<file path="src/rtl/pipe_hazard_ctrl_pkg.sv">
// Shared definitions for the pipe hazard controller.
//   state_e  : controller state encoding, also exported on state_dbg
//   STATE_W  : width of the state encoding
//   CNT_W    : width of the drain/stall down-counter and the perf counter
package pipe_hazard_ctrl_pkg;

  localparam int STATE_W = 3;
  localparam int CNT_W   = 32;

  typedef enum logic [STATE_W-1:0] {
    ST_RUN    = 3'd0,
    ST_LSTALL = 3'd1,
    ST_MWAIT  = 3'd2,
    ST_SERIAL = 3'd3,
    ST_FLUSH  = 3'd4,
    ST_HALT   = 3'd5
  } state_e;

endpackage

</file>
<file path="src/rtl/pipe_hazard_ctrl_hazard_detect.sv">
// Combinational RAW hazard detector between decode and execute.
//   d_valid, d_src_1, d_src_2, d_reads_cr : decode-stage instruction info
//   x_valid, x_tgt_1, x_is_load, x_tgts_cr : execute-stage instruction info
//   hazard : decode must wait for the execute-stage result
module hazard_detect (
  input  logic       d_valid,
  input  logic [4:0] d_src_1,
  input  logic [4:0] d_src_2,
  input  logic       d_reads_cr,
  input  logic       x_valid,
  input  logic [4:0] x_tgt_1,
  input  logic       x_is_load,
  input  logic       x_tgts_cr,
  output logic       hazard
);

  logic load_use;
  logic cr_raw;

  // r0 is hardwired zero, so a load targeting it never creates a dependency.
  assign load_use = x_is_load && (x_tgt_1 != 5'd0) &&
                    ((x_tgt_1 == d_src_1) || (x_tgt_1 == d_src_2));
  assign cr_raw   = x_tgts_cr && d_reads_cr;
  assign hazard   = d_valid && x_valid && (load_use || cr_raw);

endmodule

</file>
<file path="src/rtl/pipe_hazard_ctrl.sv">
// Central stall/flush/halt sequencer for the 5-stage pipe.
//   clk, rst, clk_en       : clock, sync active-high reset, advance enable
//   d_* / x_*              : decode/execute instruction info for hazard checks
//   pipe_empty, mem_busy   : pipe occupancy and data-memory wait
//   branch_taken, exc_wb   : control-flow redirects
//   halt_req               : halt/sleep request in decode
//   stall, flush, halt     : Mealy controls into fetch/decode/execute
//   state_dbg              : current state encoding
//   stall_cycles           : count of stalled cycles (wraps)
//
// state  | meaning
// RUN    | normal issue; hazards/redirects evaluated each cycle
// LSTALL | extra load-use stall cycles being counted down
// MWAIT  | frozen on data-memory wait
// SERIAL | waiting for the pipe to drain before a serializing op
// FLUSH  | drain window after an exception-class commit
// HALT   | pipe halted until exc_wb or reset
module pipe_hazard_ctrl
  import pipe_hazard_ctrl_pkg::*;
#(
  parameter int LOAD_USE_CYCLES = 1,
  parameter int FLUSH_CYCLES    = 3
) (
  input  logic        clk,
  input  logic        rst,
  input  logic        clk_en,
  input  logic        d_valid,
  input  logic [4:0]  d_src_1,
  input  logic [4:0]  d_src_2,
  input  logic        d_reads_cr,
  input  logic        d_serialize,
  input  logic        x_valid,
  input  logic [4:0]  x_tgt_1,
  input  logic        x_is_load,
  input  logic        x_tgts_cr,
  input  logic        pipe_empty,
  input  logic        mem_busy,
  input  logic        branch_taken,
  input  logic        exc_wb,
  input  logic        halt_req,
  output logic        stall,
  output logic        flush,
  output logic        halt,
  output logic [2:0]  state_dbg,
  output logic [31:0] stall_cycles
);

  state_e             state_q, state_d;
  logic [CNT_W-1:0]   cnt_q, cnt_d;
  logic [CNT_W-1:0]   stall_cycles_q;
  logic               stall_c, flush_c, halt_c;
  logic               hazard;

  hazard_detect u_hazard_detect (
    .d_valid    (d_valid),
    .d_src_1    (d_src_1),
    .d_src_2    (d_src_2),
    .d_reads_cr (d_reads_cr),
    .x_valid    (x_valid),
    .x_tgt_1    (x_tgt_1),
    .x_is_load  (x_is_load),
    .x_tgts_cr  (x_tgts_cr),
    .hazard     (hazard)
  );

  always_comb begin
    state_d = state_q;
    cnt_d   = cnt_q;
    stall_c = 1'b0;
    flush_c = 1'b0;
    halt_c  = 1'b0;

    if (exc_wb) begin
      // The commit cycle itself is the first flush cycle of the window.
      flush_c = 1'b1;
      if (FLUSH_CYCLES > 1) begin
        state_d = ST_FLUSH;
        cnt_d   = CNT_W'(FLUSH_CYCLES - 1);
      end else begin
        state_d = ST_RUN;
        cnt_d   = '0;
      end
    end else begin
      unique case (state_q)
        ST_RUN: begin
          if (branch_taken) begin
            flush_c = 1'b1;
          end else if (mem_busy) begin
            stall_c = 1'b1;
            state_d = ST_MWAIT;
          end else if (halt_req && d_valid) begin
            stall_c = 1'b1;
            halt_c  = 1'b1;
            state_d = ST_HALT;
          end else if (d_serialize && d_valid) begin
            // An already-empty pipe lets the serializing op issue at once.
            if (!pipe_empty) begin
              stall_c = 1'b1;
              state_d = ST_SERIAL;
            end
          end else if (hazard) begin
            // The detect cycle counts as the first stall cycle.
            stall_c = 1'b1;
            if (LOAD_USE_CYCLES > 1) begin
              state_d = ST_LSTALL;
              cnt_d   = CNT_W'(LOAD_USE_CYCLES - 1);
            end
          end
        end
        ST_LSTALL: begin
          if (branch_taken) begin
            flush_c = 1'b1;
            state_d = ST_RUN;
            cnt_d   = '0;
          end else begin
            stall_c = 1'b1;
            cnt_d   = cnt_q - 1'b1;
            if (cnt_q <= CNT_W'(1)) begin
              state_d = ST_RUN;
              cnt_d   = '0;
            end
          end
        end
        ST_MWAIT: begin
          // A taken branch is held by its source and acted on back in RUN.
          if (mem_busy) begin
            stall_c = 1'b1;
          end else begin
            state_d = ST_RUN;
          end
        end
        ST_SERIAL: begin
          if (branch_taken) begin
            flush_c = 1'b1;
            state_d = ST_RUN;
          end else if (pipe_empty) begin
            state_d = ST_RUN;
          end else begin
            stall_c = 1'b1;
          end
        end
        ST_FLUSH: begin
          flush_c = 1'b1;
          cnt_d   = cnt_q - 1'b1;
          if (cnt_q <= CNT_W'(1)) begin
            state_d = ST_RUN;
            cnt_d   = '0;
          end
        end
        ST_HALT: begin
          stall_c = 1'b1;
          halt_c  = 1'b1;
        end
        default: begin
          state_d = ST_RUN;
          cnt_d   = '0;
        end
      endcase
    end
  end

  always_ff @(posedge clk) begin
    if (rst) begin
      state_q        <= ST_RUN;
      cnt_q          <= '0;
      stall_cycles_q <= '0;
    end else if (clk_en) begin
      state_q        <= state_d;
      cnt_q          <= cnt_d;
      stall_cycles_q <= stall_cycles_q + CNT_W'(stall_c);
    end
  end

  // Reset forces a squash of everything in flight.
  assign stall        = stall_c & ~rst;
  assign flush        = flush_c | rst;
  assign halt         = halt_c & ~rst;
  assign state_dbg    = state_q;
  assign stall_cycles = stall_cycles_q;

endmodule

</file>
<file path="config.mk">
export PLATFORM = asap7
export DESIGN_NAME = pipe_hazard_ctrl
export DESIGN_NICKNAME = d
export VERILOG_FILES = /design/src/rtl/pipe_hazard_ctrl_pkg.sv /design/src/rtl/pipe_hazard_ctrl_hazard_detect.sv /design/src/rtl/pipe_hazard_ctrl.sv
export SDC_FILE = /design/constraint.sdc
export NUM_CORES = 1
export LEC_CHECK = 0
export CAP_MARGIN = 20
export CORE_ASPECT_RATIO = 0.9
export CORE_UTILIZATION = 59
export CORNER = TC
export CTS_CLUSTER_SIZE = 14
export DETAILED_ROUTE_END_ITERATION = 12
export DONT_BUFFER_PORTS = 1
export PLACE_DENSITY = 0.79
export SLEW_MARGIN = 5
export SYNTH_ARGS = -nofsm -noshare
export SYNTH_HDL_FRONTEND = slang
export SYNTH_SLANG_ARGS = --single-unit
</file>
<file path="constraint.sdc">
# times in ps, capacitances in fF
create_clock -name clk -period 510 [get_ports clk]
set_clock_uncertainty 10 [all_clocks]
set_input_delay 76.5 -clock clk [delete_from_list [all_inputs] [get_ports clk]]
set_output_delay 76.5 -clock clk [all_outputs]
set_load 5 [all_outputs]
</file>
Word-level counts from Yosys, hierarchy flattened

Index checks and enable logic that the tools add are counted.

Reduce and logical (&&, ||, !) cells: 15
Add/sub/neg operators: 2
Order comparisons: 1
Bitwise operators: 4
Equal/unequal tests: 14
Mux-type cells: 35

Operators by type and width:

| kind                                                                   | count |
|---|---|
| 32-bit 2-to-1 mux                                                      | 3 |
| 32-bit one-hot mux with 3 select lines                                 | 1 |
| 3-bit 2-to-1 mux                                                       | 11 |
| 32-bit by 1-bit adder with 32-bit output                               | 1 |
| 32-bit by 1-bit <= comparator with 1-bit output, second input constant | 1 |
| 32-bit by 1-bit subtractor with 32-bit output, second input constant   | 1 |
| 3-bit one-hot mux with 6 select lines                                  | 1 |
| 1-bit 2-to-1 mux                                                       | 16 |
| 5-bit equality test                                                    | 2 |
| 5-bit inequality test, second input constant                           | 2 |
| 1-bit logical AND                                                      | 7 |
| 7-bit AND reduction                                                    | 1 |
| 3-bit by 2-bit equality test with 1-bit output, second input constant  | 2 |
| 3-bit equality test, second input constant                             | 2 |
| 3-bit inequality test, second input constant                           | 2 |
| 1-bit one-hot mux with 5 select lines                                  | 1 |
| 5-bit nonzero test                                                     | 1 |
| 4-bit inequality test, second input constant                           | 1 |
| 1-bit one-hot mux with 2 select lines                                  | 2 |
| 4-bit OR reduction                                                     | 1 |
| 3-bit by 1-bit equality test with 1-bit output, second input constant  | 1 |
| 3-bit logical NOT                                                      | 1 |
| 3-bit OR reduction                                                     | 1 |
| 1-bit AND                                                              | 2 |
| other kinds (6)                                                        | 7 |

Logic and storage cells: 74
Register bits after elaboration: 67
Input port bits: 29

Longest topological paths before layout

Gate-level depths: netlist of run 1.

Depth in word-level cells: 13
Gate-level depth with buffers: 10
Depth with buffers taken out: 8

Modules after synthesis

A second synthesis of run 1 with hierarchy kept.

Cell total of the unflattened synthesis: 486
Area, all modules: 60.215 um^2

By module, submodules not included:

| module           | times used | cells an instance | area an instance (um^2) |
|---|---|---|---|
| pipe_hazard_ctrl | 1          | 470               | 57.824 |
| hazard_detect    | 1          | 16                | 2.391 |

Least setup slack after synthesis of run 1

OpenSTA, ideal clock, no wires.

Path type: reg2reg
Start: register stall_cycles_q[7] (netlist: stall_cycles[7])
End: register stall_cycles_q[31] (netlist: stall_cycles[31])
Path slack: 101.2 ps
Path buffers: 0
Setup time: 14.9 ps
Data arrival time: 383.9 ps
Stages on the path, launching flop included: 9
Required time: 485.1 ps
Cells stage by stage: DFFHQNx1 > OR5x1 > OR4x2 > OR4x1 > OR2x2 > OR5x1 > OR5x1 > XNOR2x1 > AND2x4

Word-level cells in the longest chain between the ends: 1

RTL lines:

| item                                     | RTL line                | RTL |
|---|---|---|
| from (decl)                              | pipe_hazard_ctrl.sv:50  | `logic [CNT_W-1:0] stall_cycles_q;` |
| from (signal assigned)                   | pipe_hazard_ctrl.sv:170 | `stall_cycles_q <= stall_cycles_q + CNT_W'(stall_c);` |
| 32-bit by 1-bit adder with 32-bit output | pipe_hazard_ctrl.sv:170 |  |

No other way between the ends.
A chain may end at the register's enable or synchronous reset.

Worst setup path in the final report of run 1

Start: register state_q[2] (netlist: state_dbg[2])
End: output port stall

Word-level cells in the longest chain between the ends: 4
Elaborated cells between the ends (all ways): 8
Classes of those cells: 4 x eq/ne; 2 x mux; 1 x bitwise; 1 x reduce/logical

RTL lines:

| item                                              | RTL line                | RTL |
|---|---|---|
| from (decl)                                       | pipe_hazard_ctrl.sv:48  | `state_e state_q, state_d;` |
| from (signal assigned)                            | pipe_hazard_ctrl.sv:168 | `state_q <= state_d;` |
| 3-bit equality test, or another cell as far along | pipe_hazard_ctrl.sv:84  | `unique case (state_q)` |
| 1-bit one-hot mux with 5 select lines *           | pipe_hazard_ctrl.sv:84  |  |
| 1-bit 2-to-1 mux *                                | pipe_hazard_ctrl.sv:73  | `if (exc_wb) begin` |
| 1-bit AND *                                       | pipe_hazard_ctrl.sv:175 | `assign stall = stall_c & ~rst;` |
| to (decl)                                         | pipe_hazard_ctrl.sv:41  | `output logic stall,` |

Every way passes the cells marked *; elsewhere a longest branch is shown, timed or not.

==> results.py, run 1 <==
metrics = {
    "status": {
        "status": "finished clean",
    },
    "logic_synthesis": {
        "synth_area_um2": 54.54,
        "ys_types": 27,
        "synth_commonest_cells": "DFFHQNx1 (67), AND2x2 (52), XNOR2x2 (47)",
        "yosys.area_share.simple_pct": 33.49,
        "avgSynthCellArea_um2": 0.1283,
        "yosysSeqAreaShare_pct": 35.82,
        "synth-xor-area-share_pct": 14.43,
        "synth_area_leaders": "DFFHQNx1 (36%), XNOR2x2 (14%), AND2x2 (8.3%), AND3x1 (5.3%), OR3x1 (5.3%)",
        "synth_comb_area_leader": "simple AND/OR/NAND/NOR gates",
        "yosys.cell_count.top_type": "DFFHQNx1",
        "syn_nets": 454,
        "ys_seq_elements": 67,
        "yosysTopAreaCell": "DFFHQNx1",
        "synth_top_area_share_pct": 35.82,
        "synth_fa_ha_area_share_pct": 0,
        "async_flop_share_pct": 0,
        "synth_compound_area_share_pct": 10.51,
        "synthCells": 425,
        "synth.yosys.warnings": 1,
        "synth_ff_type": "DFFHQNx1",
    },
    "power_and_ir_drop": {
        "ir_drop_uv": 2426,
        "power_density_nw_per_um2": 7178,
        "leakage_nw": 54.51,
        "finalPower_mw": 0.4162,
    },
    "global_routing": {
        "grt_pass1_vias": 3352,
        "globalRoute.totalOverflow": 0,
        "grt_pass1_wl_mm": 1.574,
        "grt_max_degree": 36,
        "grt_usage_pct": 8.899,
    },
    "timing": {
        "period_needed_ps": 474.6,
        "worst_pin_slew_ps": 237.1,
        "setup_viol": 0,
        "rsz0062_at_grt": "false",
        "fin_tns_setup_ps": 0,
        "finalHoldViolCount": 0,
        "fin_crit_sh_pct": 93.05,
        "fmax_mhz": 2107,
        "slew-limit-headroom_pct": 25.89,
        "slew_violations": 0,
    },
    "cts": {
        "cts_sinks": 67,
        "cts_buffers": 9,
        "clkTransAtPathRegs_ps": 33,
        "cts_setup_buffers": 0,
        "cts_root_buffer": "BUFx2",
        "clock_path_buffers": 2,
        "clk_latency_ps": 64,
        "cts-htree-levels": 3,
        "cts_tree": "done",
    },
    "die": {
        "ios": 67,
        "start_util_pct": 60.62,
        "rows": 33,
        "chipHeight_um": 11.12,
        "die_area_um2": 135.0,
        "fp.dieW_um": 12.14,
        "coreArea_um2": 89.97,
    },
    "placed_design": {
        "io_buffers": 0,
        "gp_congestion": 0.5824,
        "dp_hpwl_um": 712.5,
    },
    "critical_path": {
        "crit_type": "reg2out",
        "crit_path_end_kind": "output pin",
        "cp_max_fo": 18,
        "cp.required_ps": 424,
        "r2r-end": "stall_cycles[31]",
        "r2r_cells": 8,
        "critPathArrivalTime_ps": 388,
        "r2r_setup_slack_ps": 72,
        "worstSetupStartpointType": "flop",
        "regToRegStartpoint": "stall_cycles[7]",
    },
    "flow_run": {
        "drv_cap": 0,
    },
    "layout": {
        "fin_nets": 453,
        "multiInputGateArea_um2": 31.93,
        "ff_latch_area_um2": 19.55,
        "syn2layout_area_growth_pct": 6.308,
        "fillers": 464,
        "num_antenna_cells": 0,
        "drive_gt1_share_pct": 35.51,
    },
    "detailed_routing": {
        "drc": 0,
        "dr_wl_m4_um": 118,
        "wl_m3_um": 405,
        "drtPass1Iterations": 3,
        "routedLengthm2_um": 399,
        "drt-total-wl_um": 952,
        "drtIter0Drc": 110,
        "via_count": 3642,
        "via_per_inst": 7.372,
        "wl_per_cell_um": 1.927,
        "ant_nets": 0,
    },
    "worst_hold_path": {
        "min_to": "cnt_q[1]",
        "hp-class": "in2reg",
        "worstHoldStart": "rst",
        "whs_path_depth": 2,
    },
}
-- sequential cells by signal, indices dropped and copies added (netlist names) --
register,flops
cnt_q,32
stall_cycles,32
state_dbg,3
-- layout by cell type, fill, tap and decap left out, types with 2 or more instances in the layout --
cell type | synthesis | layout
OAI21x1 | 14 | 14
OR5x1 | 10 | 10
AO21x1 | 6 | 6
AOI21x1 | 9 | 9
NOR3x1 | 2 | 2
XNOR2x2 | 47 | 47
BUFx24 | 0 | 2
AND4x1 | 13 | 13
AND2x2 | 52 | 52
BUFx2 | 16 | 10
BUFx3 | 0 | 3
AND5x1 | 7 | 7
BUFx10 | 0 | 3
OA21x2 | 19 | 19
NAND2x1 | 8 | 8
DFFHQNx1 | 67 | 66
INVx1 | 45 | 44
OR4x1 | 14 | 14
OR2x2 | 9 | 9
NOR2x1 | 13 | 12
OR3x1 | 33 | 33
AND3x1 | 33 | 33
-- how the worst max path moves through the flow --
stage / cells past startpoint / from / endpoint / slack (ps)
after floorplan: 8 / stall_cycles[7] / stall_cycles[31] / 101
after global placement: 7 / state_dbg[0] / stall / 72
after detailed placement: 7 / state_dbg[0] / stall / 68
after CTS: 7 / state_dbg[2] / stall / 5
after global routing: 7 / state_dbg[2] / stall / 18
final: 7 / state_dbg[2] / stall / 35
-- stage by stage --
stage | hold slack [ps] | util (%) | cells | setup WS (ps) | instance area, um2
floorplan | 55.46 | - | 425 | 101.2 | 54.54
global placement | 59.35 | 61.76 | 478 | 72.46 | 55.56
detailed placement | 60.44 | 61.76 | 478 | 68.27 | 55.56
CTS | 11.74 | 64.38 | 494 | 5.400 | 57.93
global route | 9.462 | 64.45 | 494 | 17.69 | 57.98
finish | 14.44 | 64.45 | 494 | 35.44 | 57.98
-- kinds of logic after synthesis --
| family | Yosys count |
|---|---|
| flops | 67 |
| buf+inv | 61 |
| xor+xnor | 49 |
| compound gates | 52 |
| simple gates | 196 |
-- critical path, stage by stage (launching register included) --
cell	delay, ps
DFFHQNx1	86
INVx1	57
AOI211x1	30
OR3x1	35
AO21x1	28
NOR2x2	34
OR3x1	29
INVx1	23
-- layout make-up --
type,count,share of cell area [%]
clock buffer,15,3.897
inverter,45,3.420
multi-input combinational,297,55.07
sequential,67,33.72
tap,66,3.319
timing repair buffer,4,0.5783
-- power by group --
group / total, mW / switching [mW] / internal, mW
registers: 0.180 / 0.0100 / 0.170
logic: 0.0949 / 0.0415 / 0.0533
clock network: 0.141 / 0.0566 / 0.0844
-- metal layers --
layer	part of all wire, %	GRT usage, %
M7	0	0
M6	0	0
M5	2.9	2.596
M4	12	4.225
M3	43	15.58
M2	42	21.37
-- timing repair --
item / CTS / global route
pin swaps: 0 / 0
hold buffers: 1 / 0
endpoints found under the setup margin: 1 / 1
endpoints found under the hold margin: 2 / 0
gates resized for setup: 2 / 1
(Power assumes the default switching activity.)
==> run 2: changes to the inputs <==
--- a/config.mk
+++ b/config.mk
@@ -5,14 +5,16 @@
 export SDC_FILE = /design/constraint.sdc
 export NUM_CORES = 1
 export LEC_CHECK = 0
+export ABC_AREA = 0
 export CAP_MARGIN = 20
-export CORE_ASPECT_RATIO = 0.9
+export CORE_ASPECT_RATIO = 1.75
 export CORE_UTILIZATION = 59
 export CORNER = TC
 export CTS_CLUSTER_SIZE = 14
 export DETAILED_ROUTE_END_ITERATION = 12
 export DONT_BUFFER_PORTS = 1
 export PLACE_DENSITY = 0.79
+export SKIP_CTS_REPAIR_TIMING = 1
 export SLEW_MARGIN = 5
 export SYNTH_ARGS = -nofsm -noshare
 export SYNTH_HDL_FRONTEND = slang
==> results.py, run 2 (synthesis results as in run 1) <==
metrics = {
    "critical_path": {
        "regToRegStartpoint": "stall_cycles[7]",
        "crit_family": "simple AND/OR/NAND/NOR gates",
        "r2r-end": "stall_cycles[31]",
        "cp_max_fo": 15,
        "crit_path_end_kind": "output pin",
        "r2r_setup_slack_ps": 77,
        "crit_type": "reg2out",
        "cp.required_ps": 424,
        "worstSetupStartpointType": "flop",
        "critical_path_buf_inv_count": 1,
        "cp_cell_sequence": "AND3x1 > AND2x2 > AND4x1 > OA21x2 > NOR2x1 > OR3x1 > INVx1",
        "r2r_cells": 8,
        "slowest_delay_ps": 85,
        "critPathArrivalTime_ps": 395,
        "cp_slowest_cell": "DFFHQNx1",
    },
    "cts": {
        "cts_buffers": 9,
        "cts_root_buffer": "BUFx4",
        "clk_latency_ps": 63,
        "clkTransAtPathRegs_ps": 23,
        "cts-htree-levels": 3,
        "cts_sinks": 67,
        "cts_tree": "done",
        "clock_path_buffers": 2,
    },
    "detailed_routing": {
        "routedLengthm2_um": 302,
        "drt-total-wl_mm": 1.015,
        "ant_nets": 0,
        "via_count": 3661,
        "wl_m3_um": 551,
        "via_per_inst": 6.973,
        "routed.top_layer": "M5",
        "drc": 0,
        "dr_wl_m4_um": 75,
        "wl_per_cell_um": 1.933,
        "drtPass1Iterations": 4,
        "drtIter0Drc": 76,
    },
    "timing": {
        "fin_crit_sh_pct": 94.46,
        "setup_viol": 0,
        "worst_pin_slew_ps": 241.3,
        "fin_tns_setup_ps": 0,
        "period_needed_ps": 481.7,
        "slew-limit-headroom_pct": 24.60,
        "finalHoldViolCount": 0,
        "setup_ws_ps": 28.25,
        "whs_ps": 14.90,
        "rsz0062_at_grt": "false",
        "fmax_mhz": 2076,
        "slew_violations": 0,
    },
    "global_routing": {
        "grt_pass1_vias": 3636,
        "globalRoute.totalOverflow": 0,
        "grt_max_degree": 36,
        "grt_pass1_wl_mm": 1.589,
        "grt_usage_pct": 9.132,
    },
    "placed_design": {
        "placed_area_um2": 56.67,
        "dp_hpwl_um": 794.6,
        "gp_congestion": 0.5991,
        "io_buffers": 0,
        "dp_slack_ps": 81.42,
    },
    "die": {
        "chipHeight_um": 14.72,
        "die_area_um2": 136.4,
        "start_util_pct": 60.69,
        "ios": 67,
        "coreArea_um2": 89.87,
        "fp.dieW_um": 9.268,
        "rows": 46,
    },
    "worst_hold_path": {
        "worstHoldStart": "rst",
        "min_to": "cnt_q[1]",
        "hp-class": "in2reg",
        "whs_path_depth": 2,
    },
    "flow_run": {
        "drv_cap": 0,
    },
    "layout": {
        "design_area_um2": 58.76,
        "ff_latch_area_um2": 19.54,
        "fillers": 471,
        "fin_nets": 457,
        "fin_util_pct": 65.38,
        "syn2layout_area_growth_pct": 7.725,
        "layout_commonest_cell": "DFFHQNx1",
        "multiInputGateArea_um2": 31.87,
        "drive_gt1_share_pct": 35.57,
        "num_antenna_cells": 0,
        "final_cell_mix": "DFFHQNx1 (67), AND2x2 (52), XNOR2x2 (47)",
    },
    "power_and_ir_drop": {
        "power_density_nw_per_um2": 6866,
        "leakage_nw": 54.51,
        "ir_drop_uv": 2271,
    },
    "status": {
        "status": "finished clean",
    },
}
run 2: power by group:
group / switching [mW] / internal (mW)
Sequential: 0.00975 / 0.171
Clock: 0.0597 / 0.0666
Combinational: 0.0426 / 0.0541
run 2: cell type report:
class                   instances  share of cell area, %
multi-input cells             297                  54.24
flip-flops and latches         67                  33.25
well taps                      92                  4.566
inverters                      45                  3.350
clock buffers                  12                  2.854
repair buffers                  8                  1.166
clock inverters                 4                 0.5707
run 2: per-stage QoR:
stage	total power [mW]	instances
after floorplan	0.2757	425
after global placement	0.2822	508
after detailed placement	0.2834	508
after CTS	0.4041	524
after global routing	0.4136	525
final	0.4034	525
run 2: worst register-to-register path: cells and delay by family, from the launching register on:
family / cells / stage delay, ps
and+or+nand+nor: 7 / 323
DFF: 1 / 71
xor gates and xnor gates: 1 / 16
run 2: how the worst max path moves through the flow:
stage / endpoint / start / slack [ps] / cells after the start
after global routing: stall / state_dbg[2] / 14 / 7
final: stall / state_dbg[2] / 28 / 7
after floorplan: stall_cycles[31] / stall_cycles[7] / 101 / 8
after CTS: stall / state_dbg[2] / 28 / 7
after detailed placement: stall_cycles[31] / stall_cycles[7] / 81 / 8
after global placement: stall_cycles[31] / stall_cycles[7] / 84 / 8
run 2: routing by layer:
| layer | up-vias | global-route usage, % |
|---|---|---|
| M4 | 72 | 2.974 |
| M6 | 0 | 0 |
| M5 | 0 | 5.604 |
| M3 | 212 | 21.09 |
| M1 | 1454 | - |
| M7 | - | 0 |
| M2 | 1923 | 14.64 |
==> run 3: changes to the inputs <==
--- a/config.mk
+++ b/config.mk
@@ -8,12 +8,12 @@
 export ABC_AREA = 0
 export CAP_MARGIN = 20
 export CORE_ASPECT_RATIO = 1.75
-export CORE_UTILIZATION = 59
+export CORE_UTILIZATION = 57
 export CORNER = TC
 export CTS_CLUSTER_SIZE = 14
 export DETAILED_ROUTE_END_ITERATION = 12
 export DONT_BUFFER_PORTS = 1
-export PLACE_DENSITY = 0.79
+export PLACE_DENSITY = 0.8
 export SKIP_CTS_REPAIR_TIMING = 1
 export SLEW_MARGIN = 5
 export SYNTH_ARGS = -nofsm -noshare
==> constraint.sdc (replaced) <==
# times in ps, capacitances in fF
create_clock -name clk -period 420 [get_ports clk]
set_clock_uncertainty 10 [all_clocks]
set_input_delay 63 -clock clk [delete_from_list [all_inputs] [get_ports clk]]
set_output_delay 63 -clock clk [all_outputs]
set_load 5 [all_outputs]
==> results.py, run 3 (synthesis results as in run 1) <==
metrics = {
    "cts": {
        "clk_latency_ps": 63,
        "cts_buffers": 9,
        "cts_root_buffer": "BUFx4",
        "clock_path_buffers": 2,
        "cts_sinks": 67,
        "clkTransAtPathRegs_ps": 23,
        "cts_tree": "done",
        "cts-htree-levels": 3,
    },
    "detailed_routing": {
        "drtIter0Drc": 54,
        "via_per_inst": 6.867,
        "drc": 0,
        "via_count": 3770,
        "drt-total-wl_mm": 1.048,
        "drtPass1Iterations": 6,
        "ant_nets": 0,
        "wl_per_cell_um": 1.909,
    },
    "layout": {
        "syn2layout_area_growth_pct": 11.01,
        "drive_gt1_share_pct": 39.34,
        "fin_nets": 479,
        "num_antenna_cells": 0,
        "multiInputGateArea_um2": 31.99,
        "fillers": 473,
        "final_cell_mix": "DFFHQNx1 (66), AND2x2 (52), XNOR2x2 (47)",
        "ff_latch_area_um2": 19.55,
        "layout_commonest_cell": "DFFHQNx1",
    },
    "die": {
        "rows": 47,
        "die_area_um2": 140.3,
        "fp.dieW_um": 9.394,
        "chipHeight_um": 14.94,
        "ios": 67,
        "coreArea_um2": 93.20,
        "start_util_pct": 58.53,
    },
    "timing": {
        "slew_violations": 0,
        "finalHoldViolCount": 0,
        "worst_pin_slew_ps": 84.59,
        "slew-limit-headroom_pct": 73.56,
        "setup_ws_ps": 9.440,
        "fin_crit_sh_pct": 97.75,
        "period_needed_ps": 410.6,
        "fmax_mhz": 2436,
        "rsz0062_at_grt": "false",
        "setup_viol": 0,
    },
    "global_routing": {
        "grt_pass1_wl_mm": 1.647,
        "top_usage_layer": "M3",
        "grt_use_m3_pct": 21.24,
        "grt_max_degree": 31,
        "globalRoute.totalOverflow": 0,
        "grt_usage_pct": 9.172,
        "grt_pass1_vias": 3762,
        "grtUsagem4_pct": 2.907,
        "m2_usage_pct": 14.72,
    },
    "power_and_ir_drop": {
        "power.switching_mw": 0.1347,
        "combPwrFrac_pct": 26.8,
        "p_int_mw": 0.3366,
        "p_seq_share_pct": 46.4,
        "finalPower_mw": 0.4714,
        "sw_frac_of_total_pct": 28.58,
        "power_density_nw_per_um2": 7785,
        "pwr-share-clk_pct": 26.8,
        "leakage_nw": 57.77,
        "ir_drop_uv": 2238,
    },
    "critical_path": {
        "cp_cell_sequence": "BUFx3 > NOR2x1 > AND2x2 > OR3x1 > AO21x1 > NOR2x1 > BUFx6f > OR3x1 > INVx2",
        "slowest_delay_ps": 74,
        "critical_path_buf_inv_count": 3,
        "crit_family": "simple AND/OR/NAND/NOR gates",
        "crit_type": "reg2out",
        "cp_slowest_cell": "DFFHQNx2",
        "cp_max_fo": 5,
        "cp.required_ps": 347,
        "critPathArrivalTime_ps": 338,
        "crit_path_end_kind": "output pin",
        "worstSetupStartpointType": "flop",
    },
    "placed_design": {
        "io_buffers": 0,
        "dp_slack_ps": 21.38,
        "gp_congestion": 0.6154,
        "dp_hpwl_um": 810.7,
    },
    "flow_run": {
        "drv_cap": 0,
    },
    "status": {
        "status": "finished clean",
    },
    "worst_hold_path": {
        "hp-class": "in2reg",
    },
}
-- run 3: cell count changes in the layout (fill, tap and decap cells not counted), moves of 2 or more --
cell    change
BUFx2       +3
BUFx3      +18
BUFx4f      +2
BUFx6f      +2
-- run 3: worst paths after layout --
check                                     start          endpoint  slack [ps]  cells past startpoint
worst min-delay path                        rst   stall_cycles[0]           5                      2
worst max-delay path               state_dbg[2]             stall           9                      9
worst min register to register  stall_cycles[3]   stall_cycles[4]          62                      2
worst max register to register  stall_cycles[8]  stall_cycles[31]          16                      8
-- run 3: cell type report --
class | count | area share [%]
Sequential cell | 67 | 32.29
Tap cell | 94 | 4.527
Clock inverter | 3 | 0.4093
Inverter | 45 | 3.275
Multi-Input combinational cell | 297 | 52.83
Clock buffer | 13 | 2.215
Timing Repair Buffer | 30 | 4.455
-- run 3: layer usage --
metal / routed length (um) / up-vias
M1: - / 1498
M2: 296 / 1969
M3: 587 / 221
M4: 83 / 82
M5: 81 / 0
M6: 0 / 0
M7: 0 / -
-- run 3: power groups by stage --
| stage | logic (mW) | clock network, mW | registers [mW] |
|---|---|---|---|
| floorplan | 0.110 | 0 | 0.225 |
| global placement | 0.118 | 0 | 0.227 |
| detailed placement | 0.119 | 0 | 0.227 |
| CTS | 0.120 | 0.127 | 0.219 |
| global route | 0.132 | 0.132 | 0.220 |
| finish | 0.126 | 0.126 | 0.219 |
-- run 3: through the flow --
| step | utilization, % | std cells | cell area (um2) | hold WS [ps] | setup TNS (ps) |
|---|---|---|---|---|---|
| finish | 64.97 | 549 | 60.55 | 4.678 | 0 |
| global placement | 61.78 | 519 | 57.58 | 49.38 | 0 |
| global route | 64.97 | 549 | 60.55 | 1.248 | 0 |
| floorplan | - | 425 | 54.54 | 55.46 | 0 |
| detailed placement | 61.78 | 519 | 57.58 | 49.24 | 0 |
| CTS | 63.49 | 535 | 59.17 | -19.48 | -25.53 |
